**config.mk**
```make
export PLATFORM = ihp-sg13g2
export DESIGN_NAME = stream_rr_arbiter
export DESIGN_NICKNAME = d
export VERILOG_FILES = /design/src/rtl/stream_rr_arbiter_pkg.sv /design/src/rtl/rr_prio_select.sv /design/src/rtl/stream_rr_arbiter.sv
export SDC_FILE = /design/constraint.sdc
export NUM_CORES = 1
export LEC_CHECK = 0
export BUFFER_PORTS_ARGS = -buffer_cell sg13g2_buf_2
export CELL_PAD_IN_SITES_DETAIL_PLACEMENT = 1
export CELL_PAD_IN_SITES_GLOBAL_PLACEMENT = 1
export CORE_ASPECT_RATIO = 1.25
export CORE_MARGIN = 20
export CORE_UTILIZATION = 25
export CTS_BUF_LIST = sg13g2_buf_16
export DETAILED_ROUTE_END_ITERATION = 10
export GPL_ROUTABILITY_DRIVEN = 1
export PLACE_DENSITY_LB_ADDON = 0.1
export SETUP_SLACK_MARGIN = 0.2
export SYNTH_ARGS = -nofsm -noshare
export SYNTH_HDL_FRONTEND = slang
export SYNTH_SLANG_ARGS = --single-unit
export TNS_END_PERCENT = 100
```
**constraint.sdc**
```tcl
create_clock -name clk -period 1.6 [get_ports clk]
set_clock_uncertainty 0.15 [all_clocks]
set_input_delay 0.32 -clock clk [delete_from_list [all_inputs] [get_ports clk]]
set_output_delay 0.32 -clock clk [all_outputs]
set_load 0.03 [all_outputs]
```
**src/rtl/stream_rr_arbiter_pkg.sv**
```systemverilog
// Shared stream types: arbiter FSM state encoding and the index-width helper.
// The top-level file names the optional packet-mode macro, STREAM_ARB_PACKET_EN.
package stream_rr_arbiter_pkg;

  typedef enum logic [1:0] {
    ARB_IDLE = 2'd0,
    ARB_HOLD = 2'd1,
    ARB_PKT  = 2'd2
  } arb_state_e;

  // Index width for n requesters, never narrower than one bit.
  function automatic int idx_w(input int n);
    return (n <= 2) ? 1 : $clog2(n);
  endfunction

endpackage

```
**src/rtl/rr_prio_select.sv**
```systemverilog
// Rotating find-first-set: the first asserted request at or after start_i, wrapping modulo NUM_INPUTS.
// Purely combinational with no flow control; reusable by any round-robin arbiter.
module rr_prio_select
  import stream_rr_arbiter_pkg::*;
#(
  parameter  int NUM_INPUTS = 4,
  localparam int IDX_W      = idx_w(NUM_INPUTS)
) (
  input  logic [NUM_INPUTS-1:0] req_i,
  input  logic [IDX_W-1:0]      start_i,
  output logic                  found_o,
  output logic [IDX_W-1:0]      idx_o
);

  // One extra bit so start + offset cannot overflow before the explicit wrap.
  localparam int           CW  = IDX_W + 1;
  localparam logic [CW-1:0] N_W = CW'(NUM_INPUTS);

  logic [CW-1:0] cand;

  always_comb begin
    found_o = 1'b0;
    idx_o   = start_i;
    cand    = '0;
    for (int i = 0; i < NUM_INPUTS; i++) begin
      cand = {1'b0, start_i} + CW'(i);
      if (cand >= N_W) begin
        cand = cand - N_W;
      end
      if (!found_o && req_i[cand[IDX_W-1:0]]) begin
        found_o = 1'b1;
        idx_o   = cand[IDX_W-1:0];
      end
    end
  end

endmodule

```
**src/rtl/stream_rr_arbiter.sv**
```systemverilog
// Zero-latency N:1 round-robin valid/ready arbiter; a grant stalled by out_ready_i stays locked until it handshakes.
// Define STREAM_ARB_PACKET_EN to also hold the grant until the beat carrying in_last_i completes.
module stream_rr_arbiter
  import stream_rr_arbiter_pkg::*;
#(
  parameter  int NUM_INPUTS = 4,
  parameter  int DATA_WIDTH = 32,
  localparam int IDX_W      = idx_w(NUM_INPUTS)
) (
  input  logic                             clk,
  input  logic                             rst,
  input  logic [NUM_INPUTS-1:0]            in_valid_i,
  output logic [NUM_INPUTS-1:0]            in_ready_o,
  input  logic [NUM_INPUTS*DATA_WIDTH-1:0] in_data_i,
  input  logic [NUM_INPUTS-1:0]            in_last_i,
  output logic                             out_valid_o,
  input  logic                             out_ready_i,
  output logic [DATA_WIDTH-1:0]            out_data_o,
  output logic                             out_last_o,
  output logic [IDX_W-1:0]                 out_idx_o
);

  localparam logic [IDX_W-1:0] LAST_IDX = IDX_W'(NUM_INPUTS - 1);

  arb_state_e       state_q, state_d;
  logic [IDX_W-1:0] ptr_q, ptr_d;
  logic [IDX_W-1:0] lock_idx_q, lock_idx_d;

  logic             sel_found;
  logic [IDX_W-1:0] sel_idx;
  logic             locked;
  logic [IDX_W-1:0] grant_idx;
  logic             grant_vld;
  logic             hs;
  logic [IDX_W-1:0] next_ptr;

  logic [DATA_WIDTH-1:0] data_arr [NUM_INPUTS];

  for (genvar g = 0; g < NUM_INPUTS; g++) begin : g_unpack
    assign data_arr[g] = in_data_i[g*DATA_WIDTH +: DATA_WIDTH];
  end

  rr_prio_select #(
    .NUM_INPUTS (NUM_INPUTS)
  ) u_prio (
    .req_i   (in_valid_i),
    .start_i (ptr_q),
    .found_o (sel_found),
    .idx_o   (sel_idx)
  );

  // A locked grant follows its own input's valid even if it drops, so the output never switches source mid-transfer.
  always_comb begin
    locked    = (state_q != ARB_IDLE);
    grant_idx = locked ? lock_idx_q : sel_idx;
    grant_vld = locked ? in_valid_i[lock_idx_q] : sel_found;
  end

  always_comb begin
    out_valid_o = grant_vld & ~rst;
    out_idx_o   = grant_idx;
    out_data_o  = data_arr[grant_idx];
    out_last_o  = in_last_i[grant_idx];
    hs          = out_valid_o & out_ready_i;
    in_ready_o  = '0;
    in_ready_o[grant_idx] = hs;
    next_ptr    = (grant_idx == LAST_IDX) ? '0 : grant_idx + IDX_W'(1);
  end

  always_comb begin
    state_d    = state_q;
    ptr_d      = ptr_q;
    lock_idx_d = lock_idx_q;
    case (state_q)
      ARB_IDLE, ARB_HOLD: begin
        if (hs) begin
`ifdef STREAM_ARB_PACKET_EN
          if (!out_last_o) begin
            state_d    = ARB_PKT;
            lock_idx_d = grant_idx;
          end else begin
            state_d = ARB_IDLE;
            ptr_d   = next_ptr;
          end
`else
          state_d = ARB_IDLE;
          ptr_d   = next_ptr;
`endif
        end else if (grant_vld) begin
          state_d    = ARB_HOLD;
          lock_idx_d = grant_idx;
        end
      end
`ifdef STREAM_ARB_PACKET_EN
      ARB_PKT: begin
        if (hs && out_last_o) begin
          state_d = ARB_IDLE;
          ptr_d   = next_ptr;
        end
      end
`endif
      default: begin
        state_d = ARB_IDLE;
      end
    endcase
  end

  always_ff @(posedge clk) begin
    if (rst) begin
      state_q    <= ARB_IDLE;
      ptr_q      <= '0;
      lock_idx_q <= '0;
    end else begin
      state_q    <= state_d;
      ptr_q      <= ptr_d;
      lock_idx_q <= lock_idx_d;
    end
  end

`ifndef SYNTHESIS
  hold_valid_stable: assert property (@(posedge clk) disable iff (rst)
    (state_q == ARB_HOLD) |-> in_valid_i[lock_idx_q])
    else $error("stream_rr_arbiter: locked input %0d dropped valid before handshake", lock_idx_q);
`endif

endmodule
```
==> metrics.md <==
| Metric | Value |
|---|---|
| Total length of routed wires | 11.3 mm |
| Share of total power in combinational logic | between 60% and 70% |
| Part of the total power dissipated in sequential elements | 11.0% |
| Post-placement setup slack | -0.272 ns |
| Number of distinct library cell variants in the gate-level netlist after synthesis | 27 |
| Total power after layout | 1740 uW |
| Pin count of the biggest net entering global routing | 9 |
| Fillers | 556 |
| Maximum net fanout on the critical path | 8 |
| Synthesis warning total | 1 |
| Number of antenna repair diodes | 0 |
| Core Area | 8620 sq um |
| Worst min-delay path class | flip-flop to flip-flop |
| Number of clock buffers inserted by TritonCTS | 3 |
| Die width | 125 microns |
| Cell count after synthesis | 93 |
| Multi-input combinational cell area | 1810 sq um |
| Most prevalent standard cell on the critical path | sg13g2_buf_16 |
| DRC violations left | 0 |
| Number of non-filler instances in the completed layout | ~320 |
| Clock network fraction of total power | 19.4% |
| Primary FF master, synth | sg13g2_dfrbpq_1 |
| Switching part of the total power | 29.6% |
| Number of register bits inferred by synthesis | 5 |
| Unrepaired setup endpoints after global routing | true |
| Remaining global-route overflow | 0 |
| Setup TNS Final | -6.11 ns |
| Number of slew-limit violations in the final report | 0 |
| Via density per instance | 4.95 |
| Dominant cell type by area after synthesis | sg13g2_mux4_1 |
| Share of cells above drive strength 1 | 72.6% |
| Slew of the pin with the lowest slew margin | 0.148 ns |
| Clock Root Buffer | sg13g2_buf_16 |
| Max-cap check violation count | 0 |
| Half-perimeter wire length after placement | 9.79 mm |
| Global-route wire length before repair | approximately 15 mm |
| Layout Nets | approximately 460 |
| Number of iterations in the first detailed-routing pass | 4 |
| I/O pin count | 179 |
| CTS H-Tree Depth | 1 |
| Routed len/inst | 35.6 microns |
| Overall die area | ~18000 sq um |
| Worst Path Arrival | 1.32 ns |
| Total of endpoints with negative setup slack in the final report | 39 |
| Synthesized area | 2260 sq um |
| Final worst slack | -0.194 ns |
| Final RePlAce weighted congestion | roughly 0.65 |
| Net switching power of the design | 516 uW |
| Pleak | roughly 0.25 uW |
| Element type at the critical path end | output pin |
| Crit path launch type | primary input |
| Achievable frequency | approximately 0.56 GHz |
| Number of tap instances | 0 |
| Register area share after synthesis | between 10% and 20% |
| Violated checks | negative setup slack |
| Number of cell instances on the worst register-to-register path | 11 |
| Largest buffer count on any clock path | 2 |
| Max-fanout violation count | 0 |
| Antenna viol nets, final | 0 |
| # placed instances | 302 |
| Category of the critical setup timing path | primary input to output pin |
| Final worst-path cycle share | 112% |
| Worst hold stages | 2 |
| Clock tree from TritonCTS | done |
| Latest clock arrival within the worst-skew pair | 0.12 ns |
| Port-buffer cells | around 180 |
| Longest individual stage delay on the worst path | ~0.24 ns |
| Share of the synthesized area in the top cell type | between 50% and 60% |
| Worst hold slack after final layout | 0.177 ns |
| Area of all sequential standard cells | 247 sq um |
| Layout area overhead | 134% |
| Worst path required time | 1.13 ns |
| Average cell area after synthesis | 24.3 sq um |
| Vias in the first global route | 1809 |
| List of cells traversed by the critical path | buf_16, nor2b_2, nor3_2, nand2b_1, a21oi_2, buf_2, buf_16, mux4_1, buf_8 |
| Slowest-stage cell, CP | sg13g2_mux4_1 |
| Via count | 1569 |
| Min Clock Period, post-route | roughly 1.8 ns |
| Row cnt | 27 |
| Total internal power | 1220 uW |
| Result of the run | finished with violations |
| GRT Overall Usage | 8.09% |
| Leading cell types by total area after synthesis | sg13g2_mux4_1 (57%), sg13g2_dfrbpq_1 (11%), sg13g2_buf_16 (6.0%) |
| Ratio of total power to cell area | approximately 330 nW/um^2 |
| Worst vdd ir | between 0.004 and 0.005 V |
| Number of hold-slack violations in the final timing report | 0 |
| Number of antenna violations at the first check in global routing | 0 |
| Clock Pin Slew Worst Setup and Hold Paths | 0.02 ns |
| Initial drt markers | 49 |
| Initial standard-cell utilization of the core | 26.2% |
| Tightest slew margin relative to the limit | 94.1% |
| Vertical extent of the die | 146 microns |
| Clock sinks | 5 |
[cells in the final DEF (no fill, tap or decap), types with 2 or more instances in the layout]
cell	synthesis	routed
sg13g2_buf_2	0	144
sg13g2_mux4_1	34	34
sg13g2_buf_8	5	33
sg13g2_buf_1	0	18
sg13g2_buf_16	3	16
sg13g2_buf_4	0	16
sg13g2_nand2b_1	8	6
sg13g2_nand2_1	6	5
sg13g2_tiehi	1	5
sg13g2_dfrbpq_1	5	4
sg13g2_a21oi_2	1	3
sg13g2_nor2b_2	2	3
sg13g2_nor3_2	1	3
sg13g2_a21oi_1	5	3
sg13g2_nor4_2	1	2
sg13g2_nor2b_1	3	2
sg13g2_nand2b_2	0	2
sg13g2_nand2_2	1	2
sg13g2_and4_2	0	2
sg13g2_o21ai_1	2	2
[worst paths after layout]
path	to	startpoint	slack (ns)
worst min register to register	lock_idx_q[1]	lock_idx_q[1]	0.18
worst min-delay path	lock_idx_q[1]	lock_idx_q[1]	0.18
worst max register to register	ptr_q[1]	ptr_q[0]	0.19
worst max-delay path	out_data_o[16]	in_valid_i[2]	-0.19
[power groups by stage]
| stage | Sequential, uW | Clock, uW | Combinational, uW |
|---|---|---|---|
| 6_report | 192 | 337 | 1210 |
| 4_1_cts | 193 | 341 | 1190 |
| 3_5_place_dp | 192 | 0 | 907 |
| 5_1_grt | 194 | 347 | 1260 |
| 3_3_place_gp | 192 | 0 | 898 |
| 2_1_floorplan | 189 | 0 | 583 |
[sequential cells by signal, indices dropped and copies added (netlist names)]
name	cells
lock_idx_q	2
ptr_q	2
state_q	1
[metrics by stage]
step                cell area [sq um]  utilization [%]
CTS                              5190             60.2
floorplan                        2320                -
detailed placement               4170             48.3
global placement                 4170             48.3
global route                     5290             61.4
finish                           5290             61.4
[area by class of cell]
| type | instances | share of cell area, % |
|---|---|---|
| timing repair buffer | 224 | 57.4 |
| inverter | 1 | 0.343 |
| clock inverter | 1 | 0.103 |
| multi-input combinational | 78 | 34.2 |
| sequential | 5 | 4.66 |
| tie | 5 | 0.686 |
| clock buffer | 3 | 2.57 |
[routing by layer]
layer   routed length, microns  GRT usage, %
Metal5                       0             0
Metal4                      15             0
Metal3                    4340          10.9
Metal2                    6910          23.0
[critical path, delay by kind of cell]
family	cells	cell delay, ns
buffers and inverters	4	0.37
AOI/OAI and AO/OA	1	0.13
and+or+nand+nor	3	0.26
muxes	1	0.24
[cells in the mapped netlist (2+ instances only)]
library cell / count
sg13g2_a21oi_1: 5
sg13g2_nor2b_1: 3
sg13g2_dfrbpq_1: 5
sg13g2_nand2_1: 6
sg13g2_mux4_1: 34
sg13g2_o21ai_1: 2
sg13g2_nor2b_2: 2
sg13g2_and4_1: 2
sg13g2_nor3_1: 2
sg13g2_buf_16: 3
sg13g2_nand2b_1: 8
sg13g2_nor2_1: 2
sg13g2_buf_8: 5
[timing repair]
action                                  in CTS  in global routing
endpoints found under the setup margin      42                 43
setup buffers                                8                  3
hold endpoints to repair                     0                  0
pin swaps                                    8                  5
gates resized for setup                     98                 12
hold buffers                                 0                  0
[cells by family after synthesis]
| kind of cell | count (synthesis) | synth area share (%) |
|---|---|---|
| DFF | 5 | 10.8 |
| buffers and inverters | 9 | 11.5 |
| AOI/OAI and AO/OA | 9 | 3.93 |
| other | 1 | 0.321 |
| muxes | 35 | 58.1 |
| and+or+nand+nor | 34 | 15.2 |
No activity file was read; power rests on OpenSTA's default activity.
